===== src/rtl/count_ring_sequencer_if.sv =====
// Counter-sample interface between the upstream up-counter side and count_ring_sequencer.
// The master drives samples and err_clr; the slave returns the ring phase and error status.
interface count_ring_sequencer_if #(
  parameter int unsigned CNT_W    = 4,
  parameter int unsigned RING_W   = 4,
  parameter int unsigned ERRCNT_W = 8
) ();
  logic [CNT_W-1:0]          count_in;
  logic                      count_valid;
  logic                      err_clr;
  logic [RING_W-1:0]         ring_out;
  logic [$clog2(RING_W)-1:0] phase_idx;
  logic                      wrap_pulse;
  logic                      seq_err;
  logic                      sticky_err;
  logic [ERRCNT_W-1:0]       err_count;
  logic                      in_sync;

  modport master (
    output count_in, count_valid, err_clr,
    input  ring_out, phase_idx, wrap_pulse, seq_err, sticky_err, err_count, in_sync
  );

  modport slave (
    input  count_in, count_valid, err_clr,
    output ring_out, phase_idx, wrap_pulse, seq_err, sticky_err, err_count, in_sync
  );
endinterface


===== src/rtl/count_ring_sequencer.sv =====
// Tracks an up-counter stream, advances a one-hot ring on each wrap, flags sequence errors.
// Optional macro RING_DIR_EN adds a ring_dir input selecting right rotation / decrementing phase.
module count_ring_sequencer #(
  parameter int unsigned CNT_W    = 4,
  parameter int unsigned RING_W   = 4,
  parameter int unsigned ERRCNT_W = 8
) (
  input logic clk,
  input logic reset,
`ifdef RING_DIR_EN
  input logic ring_dir,
`endif
  count_ring_sequencer_if.slave bus
);
  localparam int unsigned PhW = $clog2(RING_W);

  typedef enum logic [1:0] {StIdle, StTrack, StError} state_e;

  state_e              state_q;
  logic [CNT_W-1:0]    prev_q;
  logic [RING_W-1:0]   ring_q;
  logic [PhW-1:0]      phase_q;
  logic                wrap_q;
  logic                seq_err_q;
  logic                sticky_q;
  logic [ERRCNT_W-1:0] err_cnt_q;
  logic                in_sync_q;
  logic [1:0]          good_q;

  logic [CNT_W-1:0]    expected;
  logic                match;
  logic                wrap_det;
  logic                rot_right;
  logic [RING_W-1:0]   ring_next;
  logic [PhW-1:0]      phase_next;
  logic [ERRCNT_W-1:0] err_cnt_inc;

  always_comb begin
    expected = prev_q + CNT_W'(1);
    match    = (bus.count_in == expected);
    wrap_det = (prev_q == '1) && (bus.count_in == '0);
`ifdef RING_DIR_EN
    rot_right = ring_dir;
`else
    rot_right = 1'b0;
`endif
    if (rot_right) begin
      ring_next  = {ring_q[0], ring_q[RING_W-1:1]};
      phase_next = (phase_q == '0) ? PhW'(RING_W - 1) : phase_q - PhW'(1);
    end else begin
      ring_next  = {ring_q[RING_W-2:0], ring_q[RING_W-1]};
      phase_next = (phase_q == PhW'(RING_W - 1)) ? '0 : phase_q + PhW'(1);
    end
    // A mismatch in the same cycle as err_clr restarts the count at one.
    if (bus.err_clr)           err_cnt_inc = ERRCNT_W'(1);
    else if (err_cnt_q == '1)  err_cnt_inc = err_cnt_q;
    else                       err_cnt_inc = err_cnt_q + ERRCNT_W'(1);
  end

  always_ff @(posedge clk or negedge reset) begin
    if (!reset) begin
      state_q   <= StIdle;
      prev_q    <= '0;
      ring_q    <= RING_W'(1);
      phase_q   <= '0;
      wrap_q    <= 1'b0;
      seq_err_q <= 1'b0;
      sticky_q  <= 1'b0;
      err_cnt_q <= '0;
      in_sync_q <= 1'b0;
      good_q    <= '0;
    end else begin
      wrap_q    <= 1'b0;
      seq_err_q <= 1'b0;
      if (bus.err_clr) begin
        sticky_q  <= 1'b0;
        err_cnt_q <= '0;
      end
      if (bus.count_valid) begin
        prev_q <= bus.count_in;
        unique case (state_q)
          StIdle: begin
            state_q   <= StTrack;
            in_sync_q <= 1'b1;
          end
          StTrack: begin
            if (match) begin
              if (wrap_det) begin
                wrap_q  <= 1'b1;
                ring_q  <= ring_next;
                phase_q <= phase_next;
              end
            end else begin
              seq_err_q <= 1'b1;
              sticky_q  <= 1'b1;
              err_cnt_q <= err_cnt_inc;
              state_q   <= StError;
              in_sync_q <= 1'b0;
              good_q    <= '0;
            end
          end
          StError: begin
            // Two consecutive good samples resync; the second is never a wrap.
            if (match) begin
              if (good_q == 2'd1) begin
                state_q   <= StTrack;
                in_sync_q <= 1'b1;
                good_q    <= '0;
              end else begin
                good_q <= good_q + 2'd1;
              end
            end else begin
              seq_err_q <= 1'b1;
              sticky_q  <= 1'b1;
              err_cnt_q <= err_cnt_inc;
              good_q    <= '0;
            end
          end
          default: state_q <= StIdle;
        endcase
      end
    end
  end

  assign bus.ring_out   = ring_q;
  assign bus.phase_idx  = phase_q;
  assign bus.wrap_pulse = wrap_q;
  assign bus.seq_err    = seq_err_q;
  assign bus.sticky_err = sticky_q;
  assign bus.err_count  = err_cnt_q;
  assign bus.in_sync    = in_sync_q;
endmodule


===== src/flat_wrapper.sv =====
// flat-port wrapper written by rule: the top's interface ports become plain ports
module count_ring_sequencer_flat 
#(
  parameter int unsigned CNT_W    = 4,
  parameter int unsigned RING_W   = 4,
  parameter int unsigned ERRCNT_W = 8
)
  (clk, reset, bus_count_in, bus_count_valid, bus_err_clr, bus_ring_out, bus_phase_idx, bus_wrap_pulse, bus_seq_err, bus_sticky_err, bus_err_count, bus_in_sync);
  count_ring_sequencer_if #(.CNT_W(CNT_W), .RING_W(RING_W), .ERRCNT_W(ERRCNT_W)) bus_i ();
  input logic clk;
  input logic reset;
  input wire logic [$bits(bus_i.count_in)-1:0] bus_count_in;
  input wire logic [$bits(bus_i.count_valid)-1:0] bus_count_valid;
  input wire logic [$bits(bus_i.err_clr)-1:0] bus_err_clr;
  output wire logic [$bits(bus_i.ring_out)-1:0] bus_ring_out;
  output wire logic [$bits(bus_i.phase_idx)-1:0] bus_phase_idx;
  output wire logic [$bits(bus_i.wrap_pulse)-1:0] bus_wrap_pulse;
  output wire logic [$bits(bus_i.seq_err)-1:0] bus_seq_err;
  output wire logic [$bits(bus_i.sticky_err)-1:0] bus_sticky_err;
  output wire logic [$bits(bus_i.err_count)-1:0] bus_err_count;
  output wire logic [$bits(bus_i.in_sync)-1:0] bus_in_sync;
  assign bus_i.count_in = bus_count_in;
  assign bus_i.count_valid = bus_count_valid;
  assign bus_i.err_clr = bus_err_clr;
  assign bus_ring_out = bus_i.ring_out;
  assign bus_phase_idx = bus_i.phase_idx;
  assign bus_wrap_pulse = bus_i.wrap_pulse;
  assign bus_seq_err = bus_i.seq_err;
  assign bus_sticky_err = bus_i.sticky_err;
  assign bus_err_count = bus_i.err_count;
  assign bus_in_sync = bus_i.in_sync;
  count_ring_sequencer #(.CNT_W(CNT_W), .RING_W(RING_W), .ERRCNT_W(ERRCNT_W)) u_core (.clk(clk), .reset(reset), .bus(bus_i));
endmodule

===== config.mk =====
export PLATFORM = asap7
export DESIGN_NAME = count_ring_sequencer_flat
export DESIGN_NICKNAME = d
export VERILOG_FILES = /design/src/rtl/count_ring_sequencer_if.sv /design/src/rtl/count_ring_sequencer.sv /design/src/flat_wrapper.sv
export SDC_FILE = /design/constraint.sdc
export NUM_CORES = 1
export LEC_CHECK = 0
export ABC_AREA = 1
export ABC_CLOCK_PERIOD_IN_PS = 240
export BUFFER_PORTS_ARGS = -buffer_cell BUFx2_ASAP7_75t_R
export CORE_ASPECT_RATIO = 0.9
export CORE_MARGIN = 1
export CORE_UTILIZATION = 30
export CORNER = BC
export CTS_CLUSTER_SIZE = 28
export DETAILED_ROUTE_END_ITERATION = 7
export GPL_TIMING_DRIVEN = 0
export PLACE_DENSITY_LB_ADDON = 0.3
export SYNTH_ARGS = -nofsm -noshare
export SYNTH_HDL_FRONTEND = slang
export SYNTH_SLANG_ARGS = --single-unit
export TNS_END_PERCENT = 100

===== constraint.sdc =====
# times in ps, capacitances in fF
create_clock -name clk -period 240 [get_ports clk]
set_input_delay 12 -clock clk [delete_from_list [all_inputs] [get_ports clk]]
set_output_delay 12 -clock clk [all_outputs]
set_load 2 [all_outputs]

===== asap7_excerpts/config.mk =====
# From asap7/config.mk (excerpt)
# A value set with ?= is a default, which the design's own settings replace.
export DONT_USE_CELLS          = *x1p*_ASAP7* *xp*_ASAP7*
export DONT_USE_CELLS          += SDF* ICG*
export MIN_ROUTING_LAYER       ?= M2
export MIN_CLK_ROUTING_LAYER   ?= M4
export MAX_ROUTING_LAYER       ?= M7

===== asap7_excerpts/tech.lef =====
# From asap7/lef/asap7_tech_1x_201209.lef (excerpt)
LAYER M2
  TYPE ROUTING ;
  DIRECTION HORIZONTAL ;
  WIDTH 0.018 ;
  PITCH 0.045 0.036 ;
END M2
LAYER M3
  TYPE ROUTING ;
  DIRECTION VERTICAL ;
  PITCH 0.036 ;
  WIDTH 0.018 ;
END M3
LAYER M4
  TYPE ROUTING ;
  DIRECTION HORIZONTAL ;
  PITCH 0.048 ;
  WIDTH 0.024 ;
END M4
LAYER M5
  TYPE ROUTING ;
  DIRECTION VERTICAL ;
  PITCH 0.048 ;
  WIDTH 0.024 ;
END M5
LAYER M6
  TYPE ROUTING ;
  DIRECTION HORIZONTAL ;
  PITCH 0.064 ;
  WIDTH 0.032 ;
END M6
LAYER M7
  TYPE ROUTING ;
  DIRECTION VERTICAL ;
  PITCH 0.064 ;
  WIDTH 0.032 ;
  TYPE ROUTING ;
  DIRECTION VERTICAL ;
END M7
# From asap7/lef/asap7sc7p5t_28_R_1x_220121a.lef (excerpt)
SITE asap7sc7p5t
  CLASS CORE ;
  SIZE 0.054 BY 0.270 ;
END asap7sc7p5t

===== asap7_excerpts/setRC.tcl =====
# From asap7/setRC.tcl (excerpt)
# Resistance in kohm and capacitance in fF, per um of wire. Final timing uses extracted values instead.
set_layer_rc -layer M2 -resistance 4.62311E-02 -capacitance 1.84542E-01
set_layer_rc -layer M3 -resistance 3.63251E-02 -capacitance 1.53955E-01
set_layer_rc -layer M4 -resistance 2.03083E-02 -capacitance 1.89434E-01
set_layer_rc -layer M5 -resistance 1.93005E-02 -capacitance 1.71593E-01
set_layer_rc -layer M6 -resistance 1.18619E-02 -capacitance 1.76146E-01
set_layer_rc -layer M7 -resistance 1.25311E-02 -capacitance 1.47030E-01
set_wire_rc -signal -resistance 3.23151E-02 -capacitance 1.73323E-01
set_wire_rc -clock -resistance 5.13971E-02 -capacitance 1.44549E-01

===== asap7_excerpts/cells.lib =====
/* Parts of the Liberty data used for synthesis and timing (excerpt, values as in the source).
   Cells: for some kinds of gate, the type with the most total area after synthesis of the first
   run. Some cells of the worst setup path after layout of the first run are included. Delay tables
   are given for some arcs of that path. All files have the units and conditions of the first.
   Everything else is left out. */
/* asap7/lib/NLDM/asap7sc7p5t_INVBUF_RVT_FF_nldm_220122.lib.gz */
library (asap7sc7p5t_INVBUF_RVT_FF_nldm_211120) {
  delay_model : table_lookup;
  capacitive_load_unit (1,ff);
  leakage_power_unit : "1pW";
  time_unit : "1ps";
  voltage_unit : "1V";
  input_threshold_pct_fall : 50;
  input_threshold_pct_rise : 50;
  nom_temperature : 0;
  nom_voltage : 0.77;
  output_threshold_pct_fall : 50;
  output_threshold_pct_rise : 50;
  slew_lower_threshold_pct_fall : 10;
  slew_lower_threshold_pct_rise : 10;
  slew_upper_threshold_pct_fall : 90;
  slew_upper_threshold_pct_rise : 90;
  operating_conditions (PVT_0P77V_0C) {
    process : 1;
    temperature : 0;
    voltage : 0.77;
  }
  cell (INVx1_ASAP7_75t_R) {
    area : 0.04374;
    leakage_power () {
      value : 32.6162;
    }
    pin (Y) {
      direction : output;
      function : "!A";
    }
    pin (A) {
      direction : input;
      capacitance : 0.683716;
    }
  }
}
/* asap7/lib/NLDM/asap7sc7p5t_OA_RVT_FF_nldm_211120.lib.gz */
library (asap7sc7p5t_OA_RVT_FF_nldm_211120) {
  cell (OAI21x1_ASAP7_75t_R) {
    area : 0.11664;
    leakage_power () {
      value : 91.5746;
    }
    pin (Y) {
      direction : output;
      function : "(!A1 * !A2) + (!B)";
    }
    pin (A1) {
      direction : input;
      capacitance : 1.23921;
    }
    pin (A2) {
      direction : input;
      capacitance : 1.07892;
    }
    pin (B) {
      direction : input;
      capacitance : 1.37889;
    }
  }
}
/* asap7/lib/NLDM/asap7sc7p5t_SIMPLE_RVT_FF_nldm_211120.lib.gz */
library (asap7sc7p5t_SIMPLE_RVT_FF_nldm_250407) {
  lu_table_template (delay_template_7x7) {
    variable_1 : input_net_transition;
    variable_2 : total_output_net_capacitance;
  }
  cell (NAND2x1_ASAP7_75t_R) {
    area : 0.08748;
    cell_leakage_power : 73.0228;
    leakage_power () {
      value : 73.0228;
    }
    pin (Y) {
      direction : output;
      function : "(!A) + (!B)";
      timing () {
        related_pin : "B";
        timing_sense : negative_unate;
        timing_type : combinational;
        cell_fall (delay_template_7x7) {
          index_1 ("5, 10, 20, 40, 80, 160, 320");
          index_2 ("0.72, 1.44, 2.88, 5.76, 11.52, 23.04, 46.08");
          values ( \
            "5.07962, 6.60964, 9.56679, 15.401, 26.994, 50.1675, 96.4414", \
            "6.2146, 8.04685, 11.0664, 16.9149, 28.5445, 51.6913, 98.0291", \
            "7.52647, 9.95867, 13.8238, 19.9753, 31.6101, 54.7895, 101.113", \
            "9.01385, 12.2779, 17.3905, 25.3686, 37.7962, 60.9974, 107.375", \
            "10.4924, 14.7092, 21.5665, 32.2384, 48.427, 73.4517, 119.847", \
            "11.2839, 16.9624, 26.0131, 40.2937, 61.8858, 94.5008, 144.766", \
            "10.0819, 17.6799, 29.8127, 48.5209, 77.6413, 121.129, 186.739" \
          );
        }
      }
    }
    pin (A) {
      direction : input;
      capacitance : 1.07898;
    }
    pin (B) {
      direction : input;
      capacitance : 1.08055;
    }
  }
  cell (NOR2x1_ASAP7_75t_R) {
    area : 0.08748;
    cell_leakage_power : 45.8729;
    leakage_power () {
      value : 45.8729;
    }
    pin (Y) {
      direction : output;
      function : "(!A * !B)";
    }
    pin (A) {
      direction : input;
      capacitance : 1.08944;
    }
    pin (B) {
      direction : input;
      capacitance : 1.10419;
    }
  }
  cell (NOR2x2_ASAP7_75t_R) {
    area : 0.1458;
    pin (Y) {
      direction : output;
      function : "(!A * !B)";
      timing () {
        related_pin : "B";
        timing_sense : negative_unate;
        timing_type : combinational;
        cell_fall (delay_template_7x7) {
          index_1 ("5, 10, 20, 40, 80, 160, 320");
          index_2 ("1.44, 2.88, 5.76, 11.52, 23.04, 46.08, 92.16");
          values ( \
            "5.86813, 7.70801, 11.1926, 17.9782, 31.4243, 58.2218, 111.784", \
            "7.20706, 9.18673, 12.7118, 19.545, 33.0224, 59.8424, 113.377", \
            "8.93499, 11.553, 15.7468, 22.679, 36.2024, 63.0602, 116.682", \
            "11.2469, 14.6501, 20.1329, 28.7236, 42.6161, 69.531, 123.135", \
            "14.3224, 18.793, 26.023, 37.358, 54.6758, 82.4575, 136.105", \
            "18.4472, 24.3319, 33.7411, 48.7668, 71.5415, 106.529, 162.142", \
            "23.7494, 31.6237, 44.0818, 63.6772, 93.9787, 140.067, 210.148" \
          );
        }
      }
    }
    pin (A) {
      direction : input;
      capacitance : 2.10831;
    }
    pin (B) {
      direction : input;
      capacitance : 2.22658;
    }
  }
}
/* asap7/lib/NLDM/asap7sc7p5t_SEQ_RVT_FF_nldm_220123.lib */
library (asap7sc7p5t_SEQ_RVT_FF_nldm_220123) {
  cell (DFFASRHQNx1_ASAP7_75t_R) {
    area : 0.37908;
    leakage_power () {
      value : 190.671;
    }
    pin (QN) {
      direction : output;
      function : "IQN";
    }
    pin (CLK) {
      direction : input;
      capacitance : 0.503152;
    }
    pin (D) {
      direction : input;
      capacitance : 0.623429;
    }
    pin (RESETN) {
      direction : input;
      capacitance : 0.802909;
    }
    pin (SETN) {
      direction : input;
      capacitance : 1.16446;
    }
    ff (IQN,IQNN) {
      clear : "!SETN";
      clocked_on : "CLK";
      next_state : "!D";
      preset : "!RESETN";
    }
  }
}

**Word level (Yosys, flattened, before mapping)**

Index checks and enable logic that the tools add are counted.

- Add/sub/neg operators: 4
- Multiply operators: 0
- Div/mod/pow operators: 0
- Magnitude comparators: 0
- Eq/ne operators: 11
- Shift-type cells: 0
- Mux-type cells: 30
- Bitwise logic cells: 0
- Reductions and logical operators: 10

Operators with widths:

| cell | count |
|---|---|
| $mux W8 | 6 |
| $mux W1 | 14 |
| $mux W2 | 7 |
| $add A8 B1 Y8 const B | 1 |
| $eq A8 B8 Y1 const B | 1 |
| $reduce_and A4 Y1 | 2 |
| $pmux W2 S3 | 1 |
| $ne A5 B4 Y1 const B | 1 |
| $reduce_and A5 Y1 | 1 |
| $add A2 B1 Y2 const B | 2 |
| $add A4 B1 Y4 const B | 1 |
| $eq A2 B1 Y1 const B | 2 |
| $eq A2 B2 Y1 const B | 2 |
| $eq A4 B4 Y1 | 1 |
| $eq A4 B4 Y1 const B | 1 |
| $logic_not A4 Y1 | 1 |
| $ne A2 B1 Y1 const B | 2 |
| $pmux W2 S2 | 1 |
| $pmux W1 S3 | 1 |
| $reduce_and A3 Y1 | 1 |
| $reduce_bool A3 Y1 | 1 |
| $logic_not A2 Y1 | 1 |
| $ne A2 B2 Y1 const B | 1 |
| $reduce_bool A2 Y1 | 1 |
| 2 further kinds | 2 |

- Flip-flop bits (word level): 26
- Bits in latches: 0
- Memory bits (writable): 0
- Memory bits (read-only): 0
- Input bits: 8
- Output and inout port bits: 18
- Word-level logic and storage cells: 65
- Memories: 0

**Logic depth before layout (Yosys ltp)**

Gate-level depths: netlist of the first run.

- Word-level depth: 6
- Gate-level depth with buffers: 12
- Depth with buffers taken out: 10

**Least setup slack after synthesis of the first run**

No wires, ideal clock.

- Kind: register to register
- Start point: register u_core.prev_q[0]
- End point: register u_core.ring_q[0], in the netlist u_core.bus.ring_out[0]
- Library setup time: 15.3 ps
- Data arrival time: 196.5 ps
- Data required time: 224.7 ps
- Setup slack: 28.2 ps
- Cell stages (with the launch flop): 13
- Buffers on the path: 2
- Period minus slack after synthesis: 211.8 ps
- Path through: DFFASRHQNx1 BUFx6f NOR2x2 NAND2x2 AOI21x1 NOR2x1 NOR2x1 NAND2x1 NOR2x2 NAND2x2 BUFx12f NAND2x1 OAI21x1

- Word-level cells in the longest chain between the ends: 3
- Elaborated cells on any way between the ends: 5
- Classes of those cells: add/sub: 1; eq/ne: 2; reduce/logical: 2

RTL lines:

| element | RTL line | RTL |
|---|---|---|
| start, declared | count_ring_sequencer.sv:20 | `logic [CNT_W-1:0] prev_q;` |
| start signal, assigned | count_ring_sequencer.sv:80 | `prev_q <= bus.count_in;` |
| $add A4 B1 Y4 / $eq A4 B4 Y1 (equally long branches) | count_ring_sequencer.sv:39, count_ring_sequencer.sv:41 |  |
| $eq A4 B4 Y1 / $logic_and A1 B1 Y1 (equally long branches) | count_ring_sequencer.sv:40, count_ring_sequencer.sv:41 |  |
| $reduce_and A4 Y1 (no line) (*) | - |  |
| end signal, assigned | count_ring_sequencer.sv:90 | `ring_q <= ring_next;` |
| end, declared | count_ring_sequencer.sv:21 | `logic [RING_W-1:0] ring_q;` |

Every way passes the cells marked *; elsewhere a longest branch is shown, timed or not.
A chain may end at the register's enable or synchronous reset.

**Final worst setup path of the first run**

- Start point: register u_core.prev_q[0]
- End point: register u_core.ring_q[3], in the netlist u_core.bus.ring_out[3]

The elaborated chain is that of the path after synthesis.

**The excerpt's cells in the synthesized netlist of the first run**

Cells by type:

| library cell | count | area of all instances (µm²) |
|---|---|---|
| DFFASRHQNx1 | 26 | 9.856 |
| NOR2x1 | 24 | 2.100 |
| OAI21x1 | 16 | 1.866 |
| NAND2x1 | 20 | 1.750 |
| INVx1 | 34 | 1.487 |
| NOR2x2 | 4 | 0.583 |
| other types (20) | 64 | 7.480 |
| total | 188 | 25.121 |

**Cell delays on the worst setup path of the routed design of the first run**

Extracted parasitics: loads include the wires, and delays are computed at the effective capacitance, not at the whole load.

- Kind: register to register
- Clock arrival at the launching flip-flop: 37.9 ps

Arc by arc:

| library cell | pins | edge in and out | wire delay to the input (ps) | input slew (ps) | fanout | load (fF) | arc delay (ps) |
|---|---|---|---|---|---|---|---|
| DFFASRHQNx1 | CLK to QN | rise to rise | 0.0 | 33.9 | 1 | 1.38 | 47.1 |
| BUFx6f | A to Y | rise to rise | 0.1 | 17.9 | 7 | 8.84 | 17.4 |
| NOR2x2 | A to Y | rise to fall | 1.3 | 13.9 | 5 | 7.71 | 17.0 |
| NAND2x2 | B to Y | fall to rise | 0.5 | 25.0 | 3 | 3.62 | 15.1 |
| AOI21x1 | A2 to Y | rise to fall | 0.2 | 18.7 | 2 | 2.38 | 11.9 |
| NOR2x1 | B to Y | fall to rise | 0.2 | 16.5 | 1 | 1.19 | 10.1 |
| NOR2x1 | B to Y | rise to fall | 0.1 | 12.9 | 2 | 1.77 | 10.6 |
| NAND2x1 | A to Y | fall to rise | 0.1 | 13.3 | 3 | 4.51 | 20.6 |
| NOR2x2 | B to Y | rise to fall | 0.4 | 33.0 | 2 | 3.44 | 14.4 |
| NAND2x2 | B to Y | fall to rise | 0.3 | 17.0 | 3 | 4.92 | 15.0 |
| BUFx12f | A to Y | rise to rise | 0.4 | 22.0 | 10 | 13.80 | 17.8 |
| NAND2x1 | B to Y | rise to fall | 2.2 | 14.4 | 1 | 1.49 | 8.9 |
| OAI21x1 | B to Y | fall to rise | 0.2 | 11.5 | 1 | 0.84 | 6.3 |

- Data arrival time: 256.1 ps
- Data required time: 265.0 ps
- Setup slack: 8.9 ps

==> results of run 1 <==
-- flip-flops by register name, indices dropped and copies added (netlist names) --
register and count:
u_core.state_q 2, u_core.bus.ring_out 4, u_core.good_q 2, u_core.prev_q 4, u_core.bus.sticky_err 1, u_core.bus.seq_err 1
u_core.bus.phase_idx 2, u_core.bus.wrap_pulse 1, u_core.bus.err_count 8, u_core.bus.in_sync 1
-- power groups by stage --
stage / Combinational (mW) / Sequential, mW / Clock [mW]
3_3_place_gp: 0.215 / 0.177 / 0
2_1_floorplan: 0.183 / 0.175 / 0
5_1_grt: 0.232 / 0.175 / 0.0788
3_5_place_dp: 0.217 / 0.177 / 0
6_report: 0.219 / 0.173 / 0.0726
4_1_cts: 0.221 / 0.173 / 0.0739
-- kinds of logic after synthesis --
group                     count (synthesis)
other                                     1
DFF                                      26
buffers and inverters                    44
and+or+nand+nor                          69
AOI/OAI and AO/OA                        41
xor gates and xnor gates                  7
-- layer usage --
| layer | up-vias | part of all wire (%) | track usage, % |
|---|---|---|---|
| M7 | - | 0 | 0 |
| M6 | 0 | 0 | 0 |
| M5 | 0 | 1.8 | 0.822 |
| M4 | 9 | 6.8 | 1.61 |
| M3 | 50 | 47 | 7.82 |
| M2 | 923 | 44 | 10.0 |
| M1 | 683 | - | - |
-- critical path, cell delays in order, from the launching register on --
cell	delay, ps
DFFASRHQNx1	47
BUFx6f	17
NOR2x2	17
NAND2x2	15
AOI21x1	12
NOR2x1	10
NOR2x1	11
NAND2x1	21
NOR2x2	14
NAND2x2	15
BUFx12f	18
NAND2x1	9
OAI21x1	6
-- timing repair --
action                                 CTS  global route
endpoints found under the hold margin   33             2
gates resized for setup                  0             0
hold buffers                            12             2
-- cell usage in the layout, fill, tap and decap left out, types with 11 or more instances in the layout --
| cell | n |
|---|---|
| BUFx2 | 43 |
| INVx1 | 34 |
| DFFASRHQNx1 | 26 |
| TIEHIx1 | 26 |
| NOR2x1 | 24 |
| NAND2x1 | 20 |
| OAI21x1 | 16 |
| AO21x1 | 11 |
| AOI21x1 | 11 |
-- worst max path at each step --
stage          cells after the start  slack [ps]                         start                            endpoint
2_1_floorplan                     12          28  u_core.prev_q[0]$_DFFE_PN0P_  u_core.bus.ring_out[0]$_DFFE_PN1P_
3_3_place_gp                      12          17  u_core.prev_q[0]$_DFFE_PN0P_  u_core.bus.ring_out[0]$_DFFE_PN1P_
3_5_place_dp                      12          17  u_core.prev_q[0]$_DFFE_PN0P_  u_core.bus.ring_out[0]$_DFFE_PN1P_
4_1_cts                           12          10  u_core.prev_q[0]$_DFFE_PN0P_  u_core.bus.ring_out[0]$_DFFE_PN1P_
5_1_grt                           12           2  u_core.prev_q[0]$_DFFE_PN0P_  u_core.bus.ring_out[0]$_DFFE_PN1P_
6_report                          12           9  u_core.prev_q[0]$_DFFE_PN0P_  u_core.bus.ring_out[3]$_DFFE_PN0P_
-- cell type report --
| class | count | share of cell area [%] |
|---|---|---|
| Timing Repair Buffer | 38 | 8.91 |
| Tie cell | 26 | 3.66 |
| Buffer | 8 | 3.47 |
| Tap cell | 62 | 5.82 |
| Inverter | 36 | 5.16 |
| Multi-Input combinational cell | 117 | 40.3 |
| Sequential cell | 26 | 31.7 |
| Clock inverter | 1 | 0.235 |
| Clock buffer | 3 | 0.704 |
==> results.md, run 1 <==
* Post-place instance area at 29.8 um^2
* GR Util All Layers at 4.15%
* Die H at 10.7 um
* Final cell utilization of the core at 38.6%
* Mean instance size in the synthesized netlist at 0.134 um^2
* Multi-input gate area at 12.5 um^2
* Share of synthesized registers carrying an async set or reset at 100%
* Data required, critical path at 265 ps
* Cell at the root of the clock tree: BUFx2
* Clock slew at the register clock pins of the worst setup and hold paths at 34 ps
* Final setup viols at 0
* #FFs+latches synth at 26
* Startpoint of the tightest hold check path: bus_err_clr
* Fraction of layout instances using a drive strength above 1 at 29.4%
* Number of buffers inserted during clock tree synthesis at 3
* CTS H-Tree Depth at 1
* CP endpoint kind: flip-flop
* Power, Total at 465 uW
* Die Area at 124 um^2
* Final worst path period share at 96.3%
* Average detailed-routed wire length per instance at 1.25 um
* Final worst hold slack at 4.88 ps
* Design internal power at 264 uW
* Area growth from synthesis to final layout at 23.7%
* Top cell type's share of synthesized area at 39.2%
* RSZ-0062 raised after global routing: no
* Min Tclk post-route at 231 ps
* Xor/xnor share of the synthesized area at 4.53%
* Setup TNS Final at 0 ps
* Post-Syn Area at 25.1 um^2
* PwrDens at 15000 nW/um^2
* Pin count of the biggest net entering global routing at 26
* M3 wire length at 186 um
* Number of top-level pins at 26
* Post-Syn Instances at 188
* Hold/Removal Path Class: input port to flip-flop
* Maximum VDD drop at 6.21 mV
* Post-layout net count at 264
* Max Cap Viol at 0
* Warning count from the yosys run at 1
* Sequential element share of the synthesized area at 39.2%
* Row cnt at 31
* Post-route worst setup slack at 8.94 ps
* DRT M2 WL at 175 um
* Storage element area at 9.86 um^2
* First-pass GRT wire length at 676 um
* Proportion of power drawn by flip-flops and latches at 37.2%
* Die Width at 11.6 um
* Count of clock tree sinks at 26
* Leading post-synthesis cells by instance count: INVx1, DFFASRHQNx1, NOR2x1
* FILL cells at 416
* Clock insertion delay at the later pin of the skew report at 38 ps
* Library cell occupying the most area in the post-synthesis netlist: DFFASRHQNx1
* Compound-gate portion of the synthesized area at 17.8%
* Startpoint of the worst-slack reg-to-reg timing path: u_core.prev_q[0]$_DFFE_PN0P_
* Initial cell density of the core at 31.2%
* Total routed wirelength at 397 um
* Endpoint of the lowest-slack register-to-register path: u_core.bus.ring_out[3]$_DFFE_PN0P_
* Placeable core region at 80.5 um^2
* Detail Route Antenna Nets at 0
* Gp weighted congestion at 0.513
* Switch Pwr at 201 uW
* End point of the worst hold path: u_core.bus.err_count[4]$_DFFE_PN0P_
* Leakage at 15.6 nW
* Logic depth of the worst register-to-register path at 12
* Clock tree from TritonCTS: done
* Fraction of the mapped netlist area in adder cells at 0%
* Number of hold-slack violations in the final timing report at 0
* Max-slew violation count at 0
* Cell variety after synth at 26
* Hold Path Stages at 4
* Simple-gate share of the synthesized area at 27.6%
* Post-route standard cell area excluding fillers at 31.1 um^2
* Main flop type after synthesis: DFFASRHQNx1
* Top cells by area, synth: DFFASRHQNx1, NOR2x1, OAI21x1, NAND2x1, INVx1
* Setup Slack @ Placement at 17.0 ps
* Relative max-transition margin at 74.7%
* Slew at the pin with the worst max-slew slack at 81.0 ps
* Detailed Place HPWL at 310 um
* Vias in the first global route at 1519
* Post-CTS setup-driven buffer insertion count at 0
* Cell Count Post-Placement at 299
* Sort of element at the start of the critical path: flip-flop
* Iteration-0 DRC count of the detailed router at 24
* DRC violations left at 0
* Longest Clk Path Bufs at 2
* Final Instance Count excl. Fillers at 317
* Register-to-register setup slack at 9 ps
* M4 wire len at 27 um
* Largest family of logic cells by synthesized area: simple AND/OR/NAND/NOR gates
* Critical path fanouts, max at 10
* Number of vias per cell at 5.25
* Arrival time worst endpoint at 256 ps
* Start-to-end type of the worst setup path: flip-flop to flip-flop
* Timing-limited maximum frequency at 4.33 GHz
* Length of the first detailed-routing pass in iterations at 2
* Part of the total power dissipated in the clock network at 15.6%
* Fraction of power spent switching nets at 43.3%
* Fin Clk Skew at 3.33 ps
* Fraction of power consumed by combinational cells at 47.2%
* ANT cells at 0
* Number of input and output port buffers inserted at 24
* Sum of overflow across all layers after global routing at 0
* Vias at 1665
* Run status: complete, no violations
* Top-count cell post-synth: INVx1
(Power assumes the default switching activity.)
==> run 2: changes to the inputs <==
--- a/config.mk
+++ b/config.mk
@@ -10,7 +10,7 @@
 export BUFFER_PORTS_ARGS = -buffer_cell BUFx2_ASAP7_75t_R
 export CORE_ASPECT_RATIO = 0.9
 export CORE_MARGIN = 1
-export CORE_UTILIZATION = 30
+export CORE_UTILIZATION = 50
 export CORNER = BC
 export CTS_CLUSTER_SIZE = 28
 export DETAILED_ROUTE_END_ITERATION = 7
==> results.md, run 2 (synthesized netlist as in run 1, its figures left out) <==
* Number of top-level pins at 26
* Fraction of layout instances using a drive strength above 1 at 29.2%
* Storage element area at 9.86 um^2
* Sort of element at the start of the critical path: flip-flop
* Setup Slack @ Placement at 15.6 ps
* ANT cells at 0
* Data required, critical path at 265 ps
* Arrival time worst endpoint at 254 ps
* RSZ-0062 raised after global routing: no
* Row cnt at 24
* DRC violations left at 0
* Total routed wirelength at 383 um
* Startpoint of the worst-slack reg-to-reg timing path: u_core.prev_q[0]$_DFFE_PN0P_
* Maximum VDD drop at 3.78 mV
* Die H at 8.72 um
* Most common cell after layout, fill and taps aside: BUFx2
* Slew at the pin with the worst max-slew slack at 83.4 ps
* Vias at 1644
* Register-to-register setup slack at 11 ps
* Final cell utilization of the core at 63.8%
* Longest Clk Path Bufs at 2
* Vias in the first global route at 1575
* Area growth from synthesis to final layout at 21.8%
* Gp weighted congestion at 0.493
* Final Instance Count excl. Fillers at 301
* Number of hold-slack violations in the final timing report at 0
* Final worst path period share at 95.2%
* Placeable core region at 47.9 um^2
* Startpoint of the tightest hold check path: bus_count_in[3]
* GR Util All Layers at 6.24%
* Number of input and output port buffers inserted at 24
* PwrDens at 15200 nW/um^2
* Post-route standard cell area excluding fillers at 30.6 um^2
* Multi-input gate area at 12.6 um^2
* Most frequent cells in the layout: BUFx2, INVx1, DFFASRHQNx1, TIEHIx1, NOR2x1
* Logic depth of the worst register-to-register path at 11
* Endpoint of the lowest-slack register-to-register path: u_core.bus.err_count[2]$_DFFE_PN0P_
* Relative max-transition margin at 73.9%
* DRT M2 WL at 156 um
* Timing-limited maximum frequency at 4.38 GHz
* Run status: complete, no violations
* Hold/Removal Path Class: input port to flip-flop
* M4 wire len at 26 um
* Hold Path Stages at 3
* Post-layout net count at 262
* Count of clock tree sinks at 26
* Die Area at 82.6 um^2
* Detailed Place HPWL at 295 um
* Final setup viols at 0
* Iteration-0 DRC count of the detailed router at 5
* Average detailed-routed wire length per instance at 1.27 um
* Post-route worst setup slack at 11.5 ps
* Min Tclk post-route at 229 ps
* First-pass GRT wire length at 670 um
* Length of the first detailed-routing pass in iterations at 2
* Pin count of the biggest net entering global routing at 26
* Number of buffers inserted during clock tree synthesis at 3
* CTS H-Tree Depth at 1
* Clock insertion delay at the later pin of the skew report at 38 ps
* Setup TNS Final at 0 ps
* Post-place instance area at 29.4 um^2
* Post-CTS setup-driven buffer insertion count at 0
* Die Width at 9.47 um
* Sum of overflow across all layers after global routing at 0
* Max-slew violation count at 0
* Critical path fanouts, max at 7
* Max Cap Viol at 0
* Initial cell density of the core at 52.4%
* End point of the worst hold path: u_core.prev_q[3]$_DFFE_PN0P_
* Power, Total at 464 uW
* Cell Count Post-Placement at 285
* Clock tree from TritonCTS: done
* Detail Route Antenna Nets at 0
* Start-to-end type of the worst setup path: flip-flop to flip-flop
* Number of vias per cell at 5.46
* M3 wire length at 187 um
* CP endpoint kind: flip-flop
* Largest register FFs at 8
* Clock slew at the register clock pins of the worst setup and hold paths at 33 ps
* Fin Clk Skew at 3.48 ps
* Final worst hold slack at 2.01 ps
* FILL cells at 298
* Leakage at 15.6 nW
* Cell at the root of the clock tree: BUFx2
## run 2: worst max path at each step
stage                     slack (ps)  cells after the start                             endpoint                          from
final                             11                     11  u_core.bus.err_count[2]$_DFFE_PN0P_  u_core.prev_q[0]$_DFFE_PN0P_
after global routing               2                     12   u_core.bus.ring_out[3]$_DFFE_PN0P_  u_core.prev_q[0]$_DFFE_PN0P_
after global placement            17                     12   u_core.bus.ring_out[3]$_DFFE_PN0P_  u_core.prev_q[0]$_DFFE_PN0P_
after floorplan                   28                     12   u_core.bus.ring_out[0]$_DFFE_PN1P_  u_core.prev_q[0]$_DFFE_PN0P_
after CTS                          9                     12   u_core.bus.ring_out[3]$_DFFE_PN0P_  u_core.prev_q[0]$_DFFE_PN0P_
after detailed placement          16                     12   u_core.bus.ring_out[0]$_DFFE_PN1P_  u_core.prev_q[0]$_DFFE_PN0P_
## run 2: layout make-up
class | instances | area share (%)
multi-input combinational | 117 | 41.2
sequential | 26 | 32.2
timing repair buffer | 36 | 8.58
inverter | 36 | 5.24
tap | 48 | 4.58
tie | 26 | 3.72
buffer | 8 | 3.53
clock buffer | 3 | 0.715
clock inverter | 1 | 0.238
## run 2: critical path, stage by stage, from the launching register on
cell	delay, ps
DFFASRHQNx1	48
BUFx6f	18
NOR2x2	17
NAND2x2	15
AOI21x1	12
NOR2x1	10
NOR2x1	13
AO21x1	19
BUFx6f	16
NOR2x2	10
NAND2x2	16
NAND2x1	14
## run 2: per-layer routing
layer  vias up  GRT usage [%]  part of all wire, %
M1         678              -                    -
M2         888           14.1                   41
M3          60           12.4                   49
M4          18           1.85                  6.8
M5           0           2.01                  2.9
M6           0              0                    0
M7           -              0                    0
## run 2: power breakdown
group,total (mW),internal [mW],switching (mW)
registers,0.173,0.152,0.0211
clock network,0.0715,0.0197,0.0518
logic,0.220,0.0913,0.128
total,0.464,0.263,0.201
## run 2: what timing repair did
item / in CTS / in global routing
resized for setup: 0 / 1
setup endpoints to repair: 0 / 1
hold buffers: 12 / 0
hold endpoints to repair: 33 / 0
==> run 3: changes to the inputs <==
--- a/config.mk
+++ b/config.mk
@@ -15,7 +15,8 @@
 export CTS_CLUSTER_SIZE = 28
 export DETAILED_ROUTE_END_ITERATION = 7
 export GPL_TIMING_DRIVEN = 0
-export PLACE_DENSITY_LB_ADDON = 0.3
+export MAX_ROUTING_LAYER = M5
+export PLACE_DENSITY = 0.74
 export SYNTH_ARGS = -nofsm -noshare
 export SYNTH_HDL_FRONTEND = slang
 export SYNTH_SLANG_ARGS = --single-unit
==> constraint.sdc (replaced) <==
# times in ps, capacitances in fF
create_clock -name clk -period 240 [get_ports clk]
set_input_delay 12 -clock clk [delete_from_list [all_inputs] [get_ports clk]]
set_output_delay 12 -clock clk [all_outputs]
set_load 5 [all_outputs]
==> results.md, run 3 (synthesized netlist as in run 1, its figures left out) <==
* CP most frequent cell: NAND2x2
* Fraction of layout instances using a drive strength above 1 at 29.0%
* Row cnt at 24
* DRC violations left at 0
* Area growth from synthesis to final layout at 21.5%
* Timing-limited maximum frequency at 4.37 GHz
* Number of buffers inserted during clock tree synthesis at 3
* Clock tree from TritonCTS: done
* Max-slew violation count at 0
* Iteration-0 DRC count of the detailed router at 18
* Post-layout net count at 261
* Average detailed-routed wire length per instance at 1.26 um
* Hold Path Stages at 3
* Slew at the pin with the worst max-slew slack at 82.6 ps
* Number of vias per cell at 5.45
* Vias in the first global route at 1573
* Clock slew at the register clock pins of the worst setup and hold paths at 33 ps
* Initial cell density of the core at 52.4%
* Clock insertion delay at the later pin of the skew report at 38 ps
* Setup TNS Final at 0 ps
* Number of hold-slack violations in the final timing report at 0
* Detailed Place HPWL at 304 um
* Min Tclk post-route at 229 ps
* PwrDens at 15700 nW/um^2
* End point of the worst hold path: u_core.prev_q[2]$_DFFE_PN0P_
* Total routed wirelength at 378 um
* Final worst path period share at 95.3%
* M4 wire len at 32 um
* Startpoint of the tightest hold check path: bus_count_in[2]
* Cell at the root of the clock tree: BUFx2
* Final cell utilization of the core at 63.7%
* Number of buffers and inverters on the critical path at 2
* Final setup viols at 0
* Post-route worst setup slack at 11.3 ps
* Setup Slack @ Placement at 14.2 ps
* Pin count of the biggest net entering global routing at 26
* Placeable core region at 47.9 um^2
* CTS H-Tree Depth at 1
* Start-to-end type of the worst setup path: flip-flop to flip-flop
* Largest incremental delay on the critical path at 48 ps
* Die Area at 82.6 um^2
* CP Cell Sequence: BUFx6f -> NOR2x2 -> NAND2x2 -> AOI21x1 -> NOR2x1 -> NOR2x1 -> NAND2x2 -> NOR2x2 -> NAND2x2 -> BUFx12f -> NAND2x1 -> OAI21x1
* M3 wire length at 186 um
* Critical path fanouts, max at 10
* Leakage at 15.6 nW
* Relative max-transition margin at 74.2%
* Slowest CP cell: DFFASRHQNx1
* Longest Clk Path Bufs at 2
* ANT cells at 0
* Detail Route Antenna Nets at 0
* DRT M2 WL at 146 um
* Number of input and output port buffers inserted at 24
* Die H at 8.72 um
* Length of the first detailed-routing pass in iterations at 3
* Sort of element at the start of the critical path: flip-flop
* First-pass GRT wire length at 666 um
* Fin Clk Skew at 3.44 ps
* Register-to-register setup slack at 11 ps
* Startpoint of the worst-slack reg-to-reg timing path: u_core.prev_q[1]$_DFFE_PN0P_
* Number of top-level pins at 26
* Final worst hold slack at 1.14 ps
* Largest register FFs at 8
* Die Width at 9.47 um
* Gp weighted congestion at 0.544
* Post-CTS setup-driven buffer insertion count at 0
* GR Util All Layers at 7.91%
* Maximum VDD drop at 3.75 mV
* Arrival time worst endpoint at 253 ps
* Endpoint of the lowest-slack register-to-register path: u_core.bus.ring_out[0]$_DFFE_PN1P_
* RSZ-0062 raised after global routing: no
* Hold/Removal Path Class: input port to flip-flop
* Max Cap Viol at 0
* Data required, critical path at 264 ps
* Logic depth of the worst register-to-register path at 12
* Power, Total at 478 uW
* Most frequent cells in the layout: BUFx2, INVx1, DFFASRHQNx1, TIEHIx1, NOR2x1
* Gate family responsible for the most delay along the worst path: simple AND/OR/NAND/NOR gates
* CP endpoint kind: flip-flop
* Vias at 1634
* Sum of overflow across all layers after global routing at 0
* Count of clock tree sinks at 26
* Most common cell after layout, fill and taps aside: BUFx2
* Run status: complete, no violations
[run 3: worst min-delay path, stage by stage]
cell and delay [ps]:
BUFx2 10, BUFx2 16, AO21x1 16
[run 3: layer usage]
metal / up-vias / part of all wire, % / global-route usage [%]
M7: - / 0 / -
M6: 0 / 0 / -
M1: 676 / - / -
M4: 19 / 8.5 / 1.60
M3: 78 / 49 / 12.1
M5: 0 / 3.2 / 1.60
M2: 861 / 39 / 14.3
[run 3: area by class of cell]
type / instances / area [um^2]
buffer: 8 / 1.08
clock buffer: 3 / 0.219
clock inverter: 1 / 0.0729
fill: 287 / 17.4
inverter: 36 / 1.60
multi-input combinational: 117 / 12.6
sequential: 26 / 9.86
tap: 48 / 1.40
tie: 26 / 1.14
timing repair buffer: 35 / 2.55
[run 3: worst max path at each step]
stage	startpoint	end	slack (ps)	depth (start not counted)
floorplan	u_core.prev_q[0]$_DFFE_PN0P_	u_core.bus.ring_out[0]$_DFFE_PN1P_	28	12
global placement	u_core.prev_q[0]$_DFFE_PN0P_	u_core.bus.ring_out[3]$_DFFE_PN0P_	16	12
detailed placement	u_core.prev_q[0]$_DFFE_PN0P_	u_core.bus.ring_out[0]$_DFFE_PN1P_	14	12
CTS	u_core.prev_q[1]$_DFFE_PN0P_	u_core.bus.ring_out[0]$_DFFE_PN1P_	8	12
global route	u_core.prev_q[1]$_DFFE_PN0P_	u_core.bus.ring_out[0]$_DFFE_PN1P_	3	12
finish	u_core.prev_q[1]$_DFFE_PN0P_	u_core.bus.ring_out[0]$_DFFE_PN1P_	11	12
[run 3: through the flow]
stage	cell area [um^2]	cells
global route	30.5	300
global placement	29.4	285
finish	30.5	300
detailed placement	29.4	285
CTS	30.5	300
floorplan	26.2	213
[run 3: report_power, final]
group | internal, mW | switching [mW]
Clock | 0.0197 | 0.0506
Combinational | 0.0915 | 0.143
Sequential | 0.152 | 0.0206
Total | 0.263 | 0.214
[run 3: repair_timing]
action,CTS,global route
hold endpoints to repair,33,0
resized for setup,0,1
setup endpoints to repair,0,2
hold buffers,11,0
